**config.mk**
```make
export PLATFORM = asap7
export DESIGN_NAME = alu_result_stage
export DESIGN_NICKNAME = d
export VERILOG_FILES = /design/src/rtl/alu_result_stage.sv
export SDC_FILE = /design/constraint.sdc
export NUM_CORES = 1
export LEC_CHECK = 0
export BUFFER_PORTS_ARGS = -buffer_cell BUFx2_ASAP7_75t_R
export CAP_MARGIN = 20
export CORE_UTILIZATION = 50
export CORNER = TC
export CTS_BUF_LIST = BUFx2_ASAP7_75t_R BUFx4_ASAP7_75t_R BUFx8_ASAP7_75t_R
export DETAILED_ROUTE_END_ITERATION = 8
export PLACE_DENSITY = 0.74
export SYNTH_ARGS = -nofsm -noshare
export SYNTH_HDL_FRONTEND = slang
export SYNTH_SLANG_ARGS = --single-unit
```
**constraint.sdc**
```tcl
# times in ps, capacitances in fF
create_clock -name clk -period 560 [get_ports clk]
set_input_delay 28 -clock clk [delete_from_list [all_inputs] [get_ports clk]]
set_output_delay 28 -clock clk [all_outputs]
set_load 2 [all_outputs]
```
**src/rtl/alu_result_stage.sv**
```systemverilog
// Result stage behind the add/sub unit: derives NZCV, buffers two results, and commits
// flags on dequeue. Define ALU_RESULT_STAGE_OVCNT_EN to add the saturating ov_count output.
module alu_result_stage #(
    parameter int WIDTH = 32,
    parameter int DEPTH = 2
) (
    input  logic             clk,
    input  logic             rst,
    input  logic             in_valid,
    output logic             in_ready,
    input  logic [WIDTH-1:0] in_s,
    input  logic             in_c_out,
    input  logic             in_O,
    input  logic [3:0]       in_f,
    input  logic             in_flag_we,
    output logic             out_valid,
    input  logic             out_ready,
    output logic [WIDTH-1:0] out_s,
    output logic [3:0]       out_nzcv,
    output logic [3:0]       nzcv,
    output logic             sticky_v,
    input  logic             clr_sticky
`ifdef ALU_RESULT_STAGE_OVCNT_EN
    ,
    output logic [15:0]      ov_count
`endif
);

    typedef struct packed {
        logic [WIDTH-1:0] s;
        logic [3:0]       nzcv;
        logic             we;
        logic [1:0]       fcls;
    } entry_t;

    localparam logic [1:0] CNT_FULL = 2'(DEPTH);

    entry_t     head_q, head_d;
    entry_t     tail_q, tail_d;
    entry_t     new_ent;
    logic [1:0] cnt_q, cnt_d;
    logic       in_ready_q;
    logic [3:0] nzcv_q, nzcv_d;
    logic       sticky_q, sticky_d;
    logic       enq, deq;
    logic       commit, arith, v_set;
    logic       unused_f;

    assign unused_f = ^in_f[1:0];

    assign in_ready  = in_ready_q;
    assign out_valid = (cnt_q != 2'd0);
    assign out_s     = head_q.s;
    assign out_nzcv  = head_q.nzcv;
    assign nzcv      = nzcv_q;
    assign sticky_v  = sticky_q;

    assign enq = in_valid & in_ready_q;
    assign deq = out_valid & out_ready;

    always_comb begin
        new_ent.s    = in_s;
        new_ent.nzcv = {in_s[WIDTH-1], (in_s == '0), in_c_out, in_O};
        new_ent.we   = in_flag_we;
        new_ent.fcls = in_f[3:2];
    end

    // Head register doubles as the output register, so it keeps its last value when empty.
    always_comb begin
        head_d = head_q;
        tail_d = tail_q;
        cnt_d  = cnt_q;
        case (cnt_q)
            2'd0: begin
                if (enq) begin
                    head_d = new_ent;
                    cnt_d  = 2'd1;
                end
            end
            2'd1: begin
                case ({enq, deq})
                    2'b10: begin
                        tail_d = new_ent;
                        cnt_d  = 2'd2;
                    end
                    2'b01: cnt_d = 2'd0;
                    2'b11: head_d = new_ent;
                    default: ;
                endcase
            end
            default: begin
                if (deq) begin
                    head_d = tail_q;
                    cnt_d  = 2'd1;
                end
            end
        endcase
    end

    assign commit = deq & head_q.we;
    assign arith  = (head_q.fcls == 2'b00);
    assign v_set  = commit & arith & head_q.nzcv[0];

    always_comb begin
        nzcv_d = nzcv_q;
        if (commit) begin
            nzcv_d[3:2] = head_q.nzcv[3:2];
            if (arith) begin
                nzcv_d[1:0] = head_q.nzcv[1:0];
            end
        end
    end

    always_comb begin
        sticky_d = sticky_q;
        if (v_set) begin
            sticky_d = 1'b1;
        end else if (clr_sticky) begin
            sticky_d = 1'b0;
        end
    end

    always_ff @(posedge clk) begin
        if (rst) begin
            head_q     <= '0;
            tail_q     <= '0;
            cnt_q      <= 2'd0;
            in_ready_q <= 1'b1;
            nzcv_q     <= 4'd0;
            sticky_q   <= 1'b0;
        end else begin
            head_q     <= head_d;
            tail_q     <= tail_d;
            cnt_q      <= cnt_d;
            in_ready_q <= (cnt_d != CNT_FULL);
            nzcv_q     <= nzcv_d;
            sticky_q   <= sticky_d;
        end
    end

`ifdef ALU_RESULT_STAGE_OVCNT_EN
    logic [15:0] ov_cnt_q, ov_cnt_d;

    // A clear coinciding with an increment leaves exactly that one new event counted.
    always_comb begin
        ov_cnt_d = ov_cnt_q;
        if (v_set) begin
            if (clr_sticky) begin
                ov_cnt_d = 16'd1;
            end else if (ov_cnt_q != 16'hFFFF) begin
                ov_cnt_d = ov_cnt_q + 16'd1;
            end
        end else if (clr_sticky) begin
            ov_cnt_d = 16'd0;
        end
    end

    always_ff @(posedge clk) begin
        if (rst) begin
            ov_cnt_q <= 16'd0;
        end else begin
            ov_cnt_q <= ov_cnt_d;
        end
    end

    assign ov_count = ov_cnt_q;
`endif

endmodule

```
**asap7_excerpts/config.mk**
```make
# Excerpt of asap7/config.mk
# The design's config.mk overrides what is set with ?=.
export DONT_USE_CELLS          = *x1p*_ASAP7* *xp*_ASAP7*
export DONT_USE_CELLS          += SDF* ICG*
export IO_PLACER_H             ?= M4
export IO_PLACER_V             ?= M5
export PLACE_DENSITY ?= 0.60
export MIN_ROUTING_LAYER       ?= M2
export MIN_CLK_ROUTING_LAYER   ?= M4
export MAX_ROUTING_LAYER       ?= M7
```
**asap7_excerpts/tech.lef**
```lef
# Excerpt of asap7/lef/asap7_tech_1x_201209.lef
LAYER M2
  TYPE ROUTING ;
  DIRECTION HORIZONTAL ;
  WIDTH 0.018 ;
  PITCH 0.045 0.036 ;
END M2
LAYER M3
  TYPE ROUTING ;
  DIRECTION VERTICAL ;
  PITCH 0.036 ;
  WIDTH 0.018 ;
END M3
LAYER M4
  TYPE ROUTING ;
  DIRECTION HORIZONTAL ;
  PITCH 0.048 ;
  WIDTH 0.024 ;
END M4
LAYER M5
  TYPE ROUTING ;
  DIRECTION VERTICAL ;
  PITCH 0.048 ;
  WIDTH 0.024 ;
END M5
LAYER M6
  TYPE ROUTING ;
  DIRECTION HORIZONTAL ;
  PITCH 0.064 ;
  WIDTH 0.032 ;
END M6
LAYER M7
  TYPE ROUTING ;
  DIRECTION VERTICAL ;
  PITCH 0.064 ;
  WIDTH 0.032 ;
  TYPE ROUTING ;
  DIRECTION VERTICAL ;
END M7
# Excerpt of asap7/lef/asap7sc7p5t_28_R_1x_220121a.lef
SITE asap7sc7p5t
  CLASS CORE ;
  SIZE 0.054 BY 0.270 ;
END asap7sc7p5t
```
**asap7_excerpts/setRC.tcl**
```tcl
# Excerpt of asap7/setRC.tcl
# Resistance in kohm and capacitance in fF, per um of wire. Final timing uses extracted values instead.
set_layer_rc -layer M2 -resistance 4.62311E-02 -capacitance 1.84542E-01
set_layer_rc -layer M3 -resistance 3.63251E-02 -capacitance 1.53955E-01
set_layer_rc -layer M4 -resistance 2.03083E-02 -capacitance 1.89434E-01
set_layer_rc -layer M5 -resistance 1.93005E-02 -capacitance 1.71593E-01
set_layer_rc -layer M6 -resistance 1.18619E-02 -capacitance 1.76146E-01
set_layer_rc -layer M7 -resistance 1.25311E-02 -capacitance 1.47030E-01
set_wire_rc -signal -resistance 3.23151E-02 -capacitance 1.73323E-01
set_wire_rc -clock -resistance 5.13971E-02 -capacitance 1.44549E-01
```
**asap7_excerpts/cells.lib**
```liberty
/* Excerpt of the cell library that the flow read, with its values unchanged. It holds, for a
   selection of cell families, the type with the most instances after synthesis (run 1). Some cells
   of the worst setup path after layout (run 1) are included. Some of that path's arcs have their
   delay table, with only the index points near the path's slews and loads. The other tables are
   samples, cut to their first index points. Units and nominal conditions, the same in each file,
   are given once. Other cells, attributes and tables are omitted. */
/* asap7/lib/NLDM/asap7sc7p5t_INVBUF_RVT_TT_nldm_220122.lib.gz */
library (asap7sc7p5t_INVBUF_RVT_TT_nldm_211120) {
  delay_model : table_lookup;
  capacitive_load_unit (1,ff);
  leakage_power_unit : "1pW";
  time_unit : "1ps";
  voltage_unit : "1V";
  input_threshold_pct_fall : 50;
  input_threshold_pct_rise : 50;
  nom_temperature : 25;
  nom_voltage : 0.7;
  output_threshold_pct_fall : 50;
  output_threshold_pct_rise : 50;
  slew_lower_threshold_pct_fall : 10;
  slew_lower_threshold_pct_rise : 10;
  slew_upper_threshold_pct_fall : 90;
  slew_upper_threshold_pct_rise : 90;
  operating_conditions (PVT_0P7V_25C) {
    process : 1;
    temperature : 25;
    voltage : 0.7;
  }
  lu_table_template (delay_template_7x7_x1) {
    variable_1 : input_net_transition;
    variable_2 : total_output_net_capacitance;
  }
  cell (BUFx2_ASAP7_75t_R) {
    area : 0.0729;
    leakage_power () {
      value : 136.426;
    }
    pin (Y) {
      direction : output;
      function : "A";
      timing () {
        related_pin : "A";
        timing_sense : positive_unate;
        timing_type : combinational;
        cell_rise (delay_template_7x7_x1) {
          index_1 ("10, 20, 40");
          index_2 ("1.44, 2.88, 5.76");
          values ( \
            "18.9382, 22.2233, 28.3809", \
            "22.2077, 25.515, 31.5351", \
            "27.6291, 31.04, 37.1229" \
          );
        }
      }
    }
    pin (A) {
      direction : input;
      capacitance : 0.534279;
    }
  }
  cell (BUFx6f_ASAP7_75t_R) {
    area : 0.1458;
    pin (Y) {
      direction : output;
      function : "A";
      timing () {
        related_pin : "A";
        timing_sense : positive_unate;
        timing_type : combinational;
        cell_fall (delay_template_7x7_x1) {
          index_1 ("40, 80, 160");
          index_2 ("11.52, 23.04, 46.08, 92.16");
          values ( \
            "33.501, 40.2615, 53.0502, 78.4474", \
            "42.1747, 49.1103, 61.9839, 87.2891", \
            "54.0969, 61.3466, 74.2953, 99.6163" \
          );
        }
      }
    }
    pin (A) {
      direction : input;
      capacitance : 1.20287;
    }
  }
  cell (INVx1_ASAP7_75t_R) {
    area : 0.04374;
    leakage_power () {
      value : 51.1588;
    }
    pin (Y) {
      direction : output;
      function : "!A";
      timing () {
        related_pin : "A";
        timing_sense : negative_unate;
        timing_type : combinational;
        cell_rise (delay_template_7x7_x1) {
          index_1 ("10, 20");
          index_2 ("1.44, 2.88");
          values ( \
            "11.6159, 17.3129", \
            "15.2686, 21.1646" \
          );
        }
      }
    }
    pin (A) {
      direction : input;
      capacitance : 0.619928;
    }
  }
}
/* asap7/lib/NLDM/asap7sc7p5t_SEQ_RVT_TT_nldm_220123.lib */
library (asap7sc7p5t_SEQ_RVT_TT_nldm_220123) {
  lu_table_template (delay_template_7x7) {
    variable_1 : input_net_transition;
    variable_2 : total_output_net_capacitance;
  }
  power_lut_template (passive_power_template_7x1) {
    variable_1 : input_transition_time;
  }
  cell (DFFHQNx1_ASAP7_75t_R) {
    area : 0.2916;
    leakage_power () {
      value : 229.737;
    }
    pin (QN) {
      direction : output;
      function : "IQN";
    }
    pin (CLK) {
      direction : input;
      capacitance : 0.474736;
      internal_power () {
        when : "(!D * !QN)";
        fall_power (passive_power_template_7x1) {
          index_1 ("5, 10, 20");
          values ( \
            "0.573837, 0.570405, 0.564506" \
          );
        }
      }
    }
    pin (D) {
      direction : input;
      capacitance : 0.558822;
    }
    ff (IQN,IQNN) {
      clocked_on : "CLK";
      next_state : "!D";
    }
  }
  cell (DFFHQNx2_ASAP7_75t_R) {
    area : 0.30618;
    pin (QN) {
      direction : output;
      function : "IQN";
      timing () {
        related_pin : "CLK";
        timing_sense : non_unate;
        timing_type : rising_edge;
        cell_fall (delay_template_7x7) {
          index_1 ("20, 40");
          index_2 ("23.04, 46.08");
          values ( \
            "113.219, 152.559", \
            "118.874, 158.205" \
          );
        }
      }
    }
    pin (CLK) {
      direction : input;
      capacitance : 0.474859;
    }
    pin (D) {
      direction : input;
      capacitance : 0.559029;
    }
    ff (IQN,IQNN) {
      clocked_on : "CLK";
      next_state : "!D";
    }
  }
}
/* asap7/lib/NLDM/asap7sc7p5t_SIMPLE_RVT_TT_nldm_211120.lib.gz */
library (asap7sc7p5t_SIMPLE_RVT_TT_nldm_211120) {
  lu_table_template (delay_template_7x7_x1) {
    variable_1 : input_net_transition;
    variable_2 : total_output_net_capacitance;
  }
  cell (AND2x2_ASAP7_75t_R) {
    area : 0.08748;
    pin (Y) {
      direction : output;
      function : "(A * B)";
      timing () {
        related_pin : "A";
        timing_sense : positive_unate;
        timing_type : combinational;
        cell_fall (delay_template_7x7_x1) {
          index_1 ("20, 40, 80");
          index_2 ("1.44, 2.88, 5.76");
          values ( \
            "25.4196, 28.5315, 33.8085", \
            "32.0602, 35.2617, 40.5906", \
            "42.0096, 45.4473, 51.0381" \
          );
        }
      }
    }
    pin (A) {
      direction : input;
      capacitance : 0.483326;
    }
    pin (B) {
      direction : input;
      capacitance : 0.526322;
    }
  }
  cell (NAND2x1_ASAP7_75t_R) {
    area : 0.08748;
    leakage_power () {
      value : 91.2355;
    }
    pin (Y) {
      direction : output;
      function : "(!A) + (!B)";
    }
    pin (A) {
      direction : input;
      capacitance : 0.990183;
    }
    pin (B) {
      direction : input;
      capacitance : 0.990331;
    }
  }
}
```
### The excerpt's cells in the synthesized netlist (run 1)

Cells by type:

| cell | number | total area (µm²) |
|---|---|---|
| DFFHQNx1 | 84 | 24.494 |
| NAND2x1 | 79 | 6.911 |
| BUFx2 | 60 | 4.374 |
| INVx1 | 47 | 2.056 |
| BUFx6f | 3 | 0.437 |
| AND2x2 | 3 | 0.262 |
| types not in the excerpt (16) | 199 | 22.934 |
| all cells | 475 | 61.469 |

### Slew, load and delay along the final worst setup path (run 1)

With extracted wires. A load is pins plus wire; the timer also models wire resistance, so a delay can differ from the table's value at that load.

| start of the path | value |
|---|---|
| path kind | reg2out |
| clock arrival at the launching flip-flop | 63.3 ps |

Arc by arc:

| cell | pins | transitions | wire delay to the input (ps) | slew at the input (ps) | fanout | load capacitance (fF) | arc delay (ps) |
|---|---|---|---|---|---|---|---|
| DFFHQNx2 | CLK->QN | rise->fall | 0.0 | 26.2 | 31 | 28.28 | 121.3 |
| BUFx6f | A->Y | fall->fall | 4.3 | 121.9 | 49 | 42.85 | 53.8 |
| AND2x2 | A->Y | fall->fall | 12.3 | 76.1 | 2 | 1.27 | 40.6 |
| INVx1 | A->Y | fall->rise | 0.1 | 11.7 | 3 | 1.85 | 13.8 |
| BUFx2 | A->Y | rise->rise | 0.1 | 19.6 | 1 | 2.71 | 24.8 |

| at the end point | value |
|---|---|
| arrival time | 334.7 ps |
| data required time | 532.0 ps |
| setup slack | 197.3 ps |

==> impl_metrics.yaml, run 1 <==
status:
  status: "complete, no violations"
floorplanning:
  die_y_um: 13.1
  start_util_pct: 51.7
  die_area_um2: 171
  core-area_um2: 119
  die_w_um: 13.1
  fp-row-count: 40
  io-pin-count: 87
placement:
  placedInstanceArea_um2: 64.8
  place.detailed.hpwl_um: 727
  pre_cts_ws_ps: 190
  routabilityCongestion: 0.577
  dp_cells: 572
  portBuffers: 84
routing:
  wl_per_cell_um: 1.85
  drt_iter0_drc: 128
  routed_via_density: 6.92
  ant_nets: 0
  via_count: 4347
  first_pass_iters: 4
  drcViolationCount: 0
  routed_wirelength_um: 1160
power:
  peakVddDrop_uv: 2700
  leakagePower_nw: 55.3
  total_power_mw: 0.378
  power_density_nw_per_um2: 5460
clock_network:
  clkTransAtPathRegs_ps: 26
  cts_buffers: 9
  clockRootBuffer: "BUFx4"
  cts_sinks: 84
  clk_latency_ps: 63
  cts_tree: "built"
  htree_levels: 3
  cts_resized: 0
  clockBufferDepth: 2
logic_synthesis:
  synthDistinctLibCells: 22
  synth_area_per_cell_um2: 0.129
  syn_inst: 475
  synth.cell_area_um2: 61.5
  synth_seq_area_share_pct: 39.8
  ys_seq_elements: 84
  syn_nets: 519
  synth_warnings: 1
timing:
  maxSlewHeadroom_pct: 21.0
  timing.final.crit_share_pct: 64.8
  fmax_mhz: 2760
  fin_ws_ps: 197
  rsz0062_at_grt: "no"
  final.setup_skew_ps: 3.92
  final.min_clock_period_ps: 363
  slew_viol_final: 0
  timing.setup.tns_ps: 0
  setup_viol: 0
  worstMarginPinSlew_ps: 253
  finalHoldViolCount: 0
  holdWs_ps: 13.2
global_route:
  gr-usage-all-layers_pct: 8.68
  globalRouteOverflowTotal: 0
  grt_pass1_wl_um: 1920
  grt_max_degree: 50
  grt_pass1_vias: 4237
min_path:
  hold_path_class: "input port to register"
  min_from: "in_O"
finish:
  diodes: 0
  area_growth_pct: 12.7
  nets: 587
  fin_util_pct: 58.2
  fin_area_um2: 69.3
  drive_gt1_share_pct: 42.7
  mostFrequentLayoutCells: "BUFx2 (126), DFFHQNx1 (83), NAND2x1 (79)"
  final_common_cell: "BUFx2"
  final_cells: 628
  fill_cells: 647
worst_setup_path:
  crit_fanout: 49
  startpoint: "cnt_q[1]$_SDFF_PP0_"
  path_class: "register to primary output"
  cp-start-kind: "register"
  worstReg2RegStart: "cnt_q[1]$_SDFF_PP0_"
  critPathCaptureType: "primary output"
  worst_ep_required_time_ps: 532
  critical_path_arrival_ps: 335
run:
  max_cap_viol_count: 0
[final cells by class]
class                      instances  area, µm²  area share [%]
inverter                          48       2.13            3.07
multi-input combinational        270       29.2            42.1
clock inverter                     4      0.292           0.421
timing repair buffer             130       9.62            13.9
tap                               80       2.33            3.37
sequential                        84       24.5            35.4
clock buffer                      12       1.24            1.79
[routing by layer]
layer | routed length (µm) | vias to the layer above | global-route usage [%]
M1 | - | 1727 | -
M2 | 467 | 2331 | 19.7
M3 | 542 | 232 | 16.7
M4 | 101 | 57 | 2.65
M5 | 52 | 0 | 3.60
M6 | 0 | 0 | 0
M7 | 0 | - | 0
[sequential cells by signal (all words and copies together), names as in the netlist]
register  flops
nzcv          4
in_ready      1
cnt_q         2
tail_q       38
out_nzcv      3
out_s        32
head_q        3
sticky_v      1
[cell families after synthesis]
family	after synthesis	share of synthesized area, %
DFF	84	39.8
and+or+nand+nor	143	20.8
AOI/OAI and AO/OA	127	26.6
buffers and inverters	121	12.7
[critical path: stages (launching register included)]
cell and delay [ps]:
DFFHQNx2 121, BUFx6f 54, AND2x2 41, INVx1 14
BUFx2 25
[cell usage after synthesis]
library cell | number | area share (%)
BUFx2 | 60 | 7.1
BUFx6f | 3 | 0.71
NAND2x2 | 1 | 0.24
INVx1 | 47 | 3.3
AND3x1 | 39 | 5.6
OR4x1 | 9 | 1.5
OAI22x1 | 2 | 0.47
OR3x1 | 5 | 0.71
AND2x2 | 3 | 0.43
OA21x2 | 37 | 6.1
OAI21x1 | 1 | 0.19
INVx3 | 1 | 0.12
NAND2x1 | 79 | 11
AOI21x1 | 1 | 0.19
OR2x2 | 1 | 0.14
OA211x2 | 44 | 8.3
NOR2x1 | 2 | 0.28
OR5x1 | 4 | 0.76
DFFHQNx1 | 84 | 40
AO21x1 | 5 | 0.71
BUFx3 | 10 | 1.4
AOI211x1 | 37 | 11
[power by group]
part           switching [mW]  leakage (nW)  internal (mW)
combinational          0.0388          34.8         0.0369
clock                  0.0604          1.76         0.0410
sequential            0.00884          18.8          0.192
total                   0.108          55.3          0.270
[path summary, 6_finish.rpt]
check	to	cells after the start	slack (ps)
worst max-delay path	out_valid	4	197
worst min-delay path	tail_q[3]$_SDFFE_PP0P_	3	13
worst max register to register	tail_q[2]$_SDFFE_PP0P_	5	203
worst min register to register	out_nzcv[1]$_SDFFE_PP0P_	1	58
[timing repair]
| action | 4_1_cts | 5_1_grt |
|---|---|---|
| hold buffers | 39 | 1 |
| setup buffers | 0 | 0 |
| endpoints found under the setup margin | 0 | 0 |
| endpoints found under the hold margin | 41 | 1 |
No activity file was read; power rests on OpenSTA's default activity.
==> run 2, diff against run 1 <==
--- a/config.mk
+++ b/config.mk
@@ -11,7 +11,7 @@
 export CORNER = TC
 export CTS_BUF_LIST = BUFx2_ASAP7_75t_R BUFx4_ASAP7_75t_R BUFx8_ASAP7_75t_R
 export DETAILED_ROUTE_END_ITERATION = 8
-export PLACE_DENSITY = 0.74
+export PLACE_DENSITY = 0.77
 export SYNTH_ARGS = -nofsm -noshare
 export SYNTH_HDL_FRONTEND = slang
 export SYNTH_SLANG_ARGS = --single-unit
==> constraint.sdc (replaced) <==
# times in ps, capacitances in fF
create_clock -name clk -period 310 [get_ports clk]
set_input_delay 15.5 -clock clk [delete_from_list [all_inputs] [get_ports clk]]
set_output_delay 15.5 -clock clk [all_outputs]
set_load 2 [all_outputs]
==> impl_metrics.yaml, run 2 (same netlist as run 1, synthesis figures left out) <==
finish:
  seq_area_um2: 24.5
  largest_reg_flops: 38
  multiInputGateArea_um2: 29.2
  final_cells: 658
  drive_gt1_share_pct: 45.7
  mostFrequentLayoutCells: "BUFx2 (149), DFFHQNx1 (83), NAND2x1 (79)"
  fill_cells: 597
  nets: 617
  area_growth_pct: 16.5
  diodes: 0
  top_register: "tail_q"
  final_common_cell: "BUFx2"
worst_setup_path:
  reg2reg_slack_ps: 47
  r2r_end: "tail_q[8]$_SDFFE_PP0P_"
  setup.worst_path.end: "tail_q[8]$_SDFFE_PP0P_"
  path_class: "register to register"
  critical_path_arrival_ps: 314
  startpoint: "cnt_q[1]$_SDFF_PP0_"
  worstReg2RegStart: "cnt_q[1]$_SDFF_PP0_"
  cp-start-kind: "register"
  worst_ep_required_time_ps: 361
  critPathCaptureType: "register"
  crit_fanout: 51
  reg2reg_depth: 5
routing:
  wl_per_cell_um: 1.79
  first_pass_iters: 4
  drcViolationCount: 0
  drt_iter0_drc: 105
  ant_nets: 0
  routed_wirelength_um: 1180
  via_count: 4486
  routed_via_density: 6.82
timing:
  final.min_clock_period_ps: 263
  timing.setup.tns_ps: 0
  fmax_mhz: 3810
  final.setup_skew_ps: 3.76
  timing.final.crit_share_pct: 84.8
  finalHoldViolCount: 0
  maxSlewHeadroom_pct: 70.9
  rsz0062_at_grt: "no"
  setup_viol: 0
  slew_viol_final: 0
  worstMarginPinSlew_ps: 93.0
clock_network:
  cts_buffers: 9
  cts_tree: "built"
  clockBufferDepth: 2
  clockRootBuffer: "BUFx4"
  htree_levels: 3
  clkTransAtPathRegs_ps: 25
  cts_resized: 0
  cts_sinks: 84
  clk_latency_ps: 63
floorplanning:
  die_area_um2: 171
  die_y_um: 13.1
  fp-row-count: 40
  core-area_um2: 119
  io-pin-count: 87
  start_util_pct: 51.7
  die_w_um: 13.1
min_path:
  hold_path_class: "input port to register"
placement:
  routabilityCongestion: 0.574
  portBuffers: 84
  place.detailed.hpwl_um: 784
  dp_cells: 578
status:
  status: "complete, no violations"
global_route:
  use_m4_pct: 2.42
  use_m2_pct: 19.4
  grt_busiest_layer: "M2"
  grt_pass1_wl_um: 1940
  globalRouteOverflowTotal: 0
  use_m3_pct: 16.7
  grt_pass1_vias: 4277
  gr-usage-all-layers_pct: 8.68
  grt_max_degree: 52
power:
  peakVddDrop_uv: 3860
  leakagePower_nw: 58.0
  power_density_nw_per_um2: 9570
run:
  max_cap_viol_count: 0
==> run 2: how the worst min path moves through the flow <==
stage / start / to / slack (ps) / cells past startpoint
3_3_place_gp: clr_sticky / sticky_v$_SDFFE_PP0P_ / 45 / 3
2_1_floorplan: clr_sticky / sticky_v$_SDFFE_PP0P_ / 27 / 2
3_5_place_dp: clr_sticky / sticky_v$_SDFFE_PP0P_ / 45 / 3
5_1_grt: in_s[11] / tail_q[18]$_SDFFE_PP0P_ / -0.3 / 3
6_report: in_s[22] / tail_q[29]$_SDFFE_PP0P_ / 3 / 3
4_1_cts: in_O / tail_q[3]$_SDFFE_PP0P_ / 0.2 / 3
==> run 2: worst max-delay path, stage by stage, from the launching register on <==
cell and delay [ps]:
DFFHQNx2 75, INVx3 19, OR5x1 51, BUFx6f 38, NAND2x1 22, OA211x2 29
==> run 2: layout make-up <==
| cell class | count | share of cell area [%] |
|---|---|---|
| repair buffers | 160 | 16.8 |
| well taps | 80 | 3.26 |
| multi-input cells | 270 | 40.7 |
| inverters | 48 | 2.97 |
| flip-flops and latches | 84 | 34.2 |
| clock inverters | 5 | 0.448 |
| clock buffers | 11 | 1.63 |
==> run 2: repair_timing <==
item | 4_1_cts | 5_1_grt
hold buffers | 46 | 18
setup buffers | 0 | 0
endpoints found under the hold margin | 43 | 18
==> run 2: metal layers <==
metal / wire (µm) / share of wire, % / up-vias
M7: 0 / 0 / -
M6: 0 / 0 / 0
M5: 66 / 5.6 / 0
M4: 107 / 9.1 / 70
M3: 547 / 46 / 272
M2: 459 / 39 / 2357
M1: - / - / 1787
==> run 2: power breakdown <==
group	leakage (nW)	internal, mW	switching, mW
clock network	1.69	0.0712	0.107
registers	18.8	0.348	0.0151
logic	37.5	0.0718	0.0728
==> run 2: through the flow <==
step / total power [mW] / area [µm²] / worst slack (ps) / util [%] / hold WS [ps]
6_report: 0.686 / 71.6 / 47.2 / 60.2 / 2.55
4_1_cts: 0.686 / 70.3 / 54.5 / 59.1 / 0.172
3_5_place_dp: 0.507 / 65.5 / 53.9 / 55.0 / 44.9
3_3_place_gp: 0.506 / 65.5 / 55.2 / 55.0 / 44.7
2_1_floorplan: 0.484 / 61.5 / 67.3 / - / 27.0
5_1_grt: 0.707 / 71.6 / 42.1 / 60.2 / -0.320
==> run 3, diff against run 2 <==
--- a/config.mk
+++ b/config.mk
@@ -11,7 +11,7 @@
 export CORNER = TC
 export CTS_BUF_LIST = BUFx2_ASAP7_75t_R BUFx4_ASAP7_75t_R BUFx8_ASAP7_75t_R
 export DETAILED_ROUTE_END_ITERATION = 8
-export PLACE_DENSITY = 0.77
+export PLACE_DENSITY = 0.74
 export SYNTH_ARGS = -nofsm -noshare
 export SYNTH_HDL_FRONTEND = slang
 export SYNTH_SLANG_ARGS = --single-unit
==> constraint.sdc (replaced) <==
# times in ps, capacitances in fF
create_clock -name clk -period 250 [get_ports clk]
set_input_delay 12.5 -clock clk [delete_from_list [all_inputs] [get_ports clk]]
set_output_delay 12.5 -clock clk [all_outputs]
set_load 2 [all_outputs]
==> impl_metrics.yaml, run 3 (same netlist as run 1, synthesis figures left out) <==
status:
  status: "complete, no violations"
timing:
  fmax_mhz: 4060
  slew_viol_final: 0
  holdWs_ps: 3.48
  timing.setup.tns_ps: 0
  maxSlewHeadroom_pct: 72.2
  setup_viol: 0
  worstMarginPinSlew_ps: 88.9
  timing.final.crit_share_pct: 98.6
  finalHoldViolCount: 0
  final.min_clock_period_ps: 247
  rsz0062_at_grt: "yes"
  final.setup_skew_ps: 3.53
run:
  max_cap_viol_count: 0
finish:
  multiInputGateArea_um2: 29.2
  top_register: "tail_q"
  area_growth_pct: 19.2
  nets: 636
  largest_reg_flops: 38
  fin_area_um2: 73.3
  fin_util_pct: 61.6
  final_common_cell: "BUFx2"
  diodes: 0
  fill_cells: 613
  seq_area_um2: 24.5
  mostFrequentLayoutCells: "BUFx2 (164), DFFHQNx1 (83), NAND2x1 (79)"
  drive_gt1_share_pct: 47.4
power:
  p_clk_share_pct: 25.1
  p_int_mw: 0.605
  p_comb_share_pct: 22.0
  power_density_nw_per_um2: 11600
  p_switching_mw: 0.245
  switching_share_pct: 28.8
  seqPwrFrac_pct: 52.9
  peakVddDrop_uv: 5350
  leakagePower_nw: 60.2
  total_power_mw: 0.850
global_route:
  globalRouteOverflowTotal: 0
  grt_pass1_wl_um: 1960
  grt_pass1_vias: 4393
  grt_max_degree: 44
  gr-usage-all-layers_pct: 8.92
floorplanning:
  die_w_um: 13.1
  fp-row-count: 40
  die_area_um2: 171
  io-pin-count: 87
  core-area_um2: 119
  start_util_pct: 51.7
  die_y_um: 13.1
worst_setup_path:
  cpMaxStageDelayCell: "DFFHQNx2"
  crit_chain: "INVx3, OR5x1, BUFx6f, NAND2x1, OA211x2"
  path_class: "register to register"
  critical_path_arrival_ps: 298
  cp_num_buf_inv: 2
  cp.depth: 5
  reg2reg_depth: 5
  worst_ep_required_time_ps: 301
  crit_family: "simple AND/OR/NAND/NOR gates"
  crit_fanout: 35
  critPathCaptureType: "register"
  cp-start-kind: "register"
  cpPeakStageDelay_ps: 73
routing:
  wl_per_cell_um: 1.79
  drcViolationCount: 0
  routed_wirelength_um: 1210
  first_pass_iters: 4
  wl_m3_um: 579
  ant_nets: 0
  m4_length_um: 106
  wl_m2_um: 469
  via_count: 4513
  drt_iter0_drc: 130
  routed_via_density: 6.67
clock_network:
  clkTransAtPathRegs_ps: 25
  clockBufferDepth: 2
  cts_buffers: 9
  cts_sinks: 84
  cts_tree: "built"
  clockRootBuffer: "BUFx4"
  clk_latency_ps: 64
  htree_levels: 3
min_path:
  hold_path_class: "input port to register"
  holdPathStages: 4
placement:
  portBuffers: 84
  place.detailed.hpwl_um: 779
  routabilityCongestion: 0.570
  placedInstanceArea_um2: 66.1
[run 3: cell types whose count changed in the layout (fill, tap and decap cells not counted)]
cell / previous run / this run
INVx4: 0 / 1
BUFx6f: 3 / 7
BUFx3: 9 / 8
BUFx8: 1 / 0
INVx3: 3 / 2
BUFx4f: 0 / 2
BUFx2: 149 / 164
[run 3: repair_timing]
| action | CTS | global route |
|---|---|---|
| gates resized for setup | 0 | 2 |
| hold buffers | 76 | 2 |
| endpoints found under the hold margin | 43 | 3 |
| setup endpoints to repair | 0 | 17 |
| setup buffers | 0 | 0 |
[run 3: stage by stage]
step	std cells	setup WS [ps]
after floorplan	475	7.32
after global placement	583	8.34
after detailed placement	583	4.57
after CTS	675	4.72
after global routing	677	-1.80
final	677	3.45
[run 3: layer usage]
layer / up-vias / share of wire [%] / track usage [%]
M6: 0 / 0 / 0
M4: 57 / 8.7 / 2.51
M1: 1825 / - / -
M7: - / 0 / 0
M5: 0 / 4.8 / 3.77
M3: 249 / 48 / 17.5
M2: 2382 / 39 / 19.9
[run 3: cell type report]
cell class	instances	share of cell area, %
timing repair buffer	179	18.8
clock inverter	5	0.458
tap	80	3.18
clock buffer	11	1.45
multi-input combinational	270	39.8
inverter	48	2.90
sequential	84	33.4
[run 3: final timing paths]
| path | startpoint | to | slack [ps] |
|---|---|---|---|
| setup / recovery | cnt_q[1]$_SDFF_PP0_ | tail_q[26]$_SDFFE_PP0P_ | 3 |
| hold / removal | out_ready | cnt_q[1]$_SDFF_PP0_ | 3 |
| setup reg to reg | cnt_q[1]$_SDFF_PP0_ | tail_q[26]$_SDFFE_PP0P_ | 3 |
| hold reg to reg | out_s[6]$_SDFFE_PP0P_ | out_s[6]$_SDFFE_PP0P_ | 58 |
[run 3: power groups by stage]
| stage | Sequential, mW | Clock [mW] | Combinational, mW |
|---|---|---|---|
| after global routing | 0.451 | 0.228 | 0.197 |
| after global placement | 0.466 | 0 | 0.166 |
| after CTS | 0.450 | 0.216 | 0.187 |
| after detailed placement | 0.466 | 0 | 0.166 |
| after floorplan | 0.464 | 0 | 0.136 |
| final | 0.450 | 0.213 | 0.187 |
[run 3: worst min-delay path, delay by kind of cell]
family                 cells  cell delay, ps
AOI/OAI and AO/OA          1               9
and+or+nand+nor            1              24
buffers and inverters      2              37
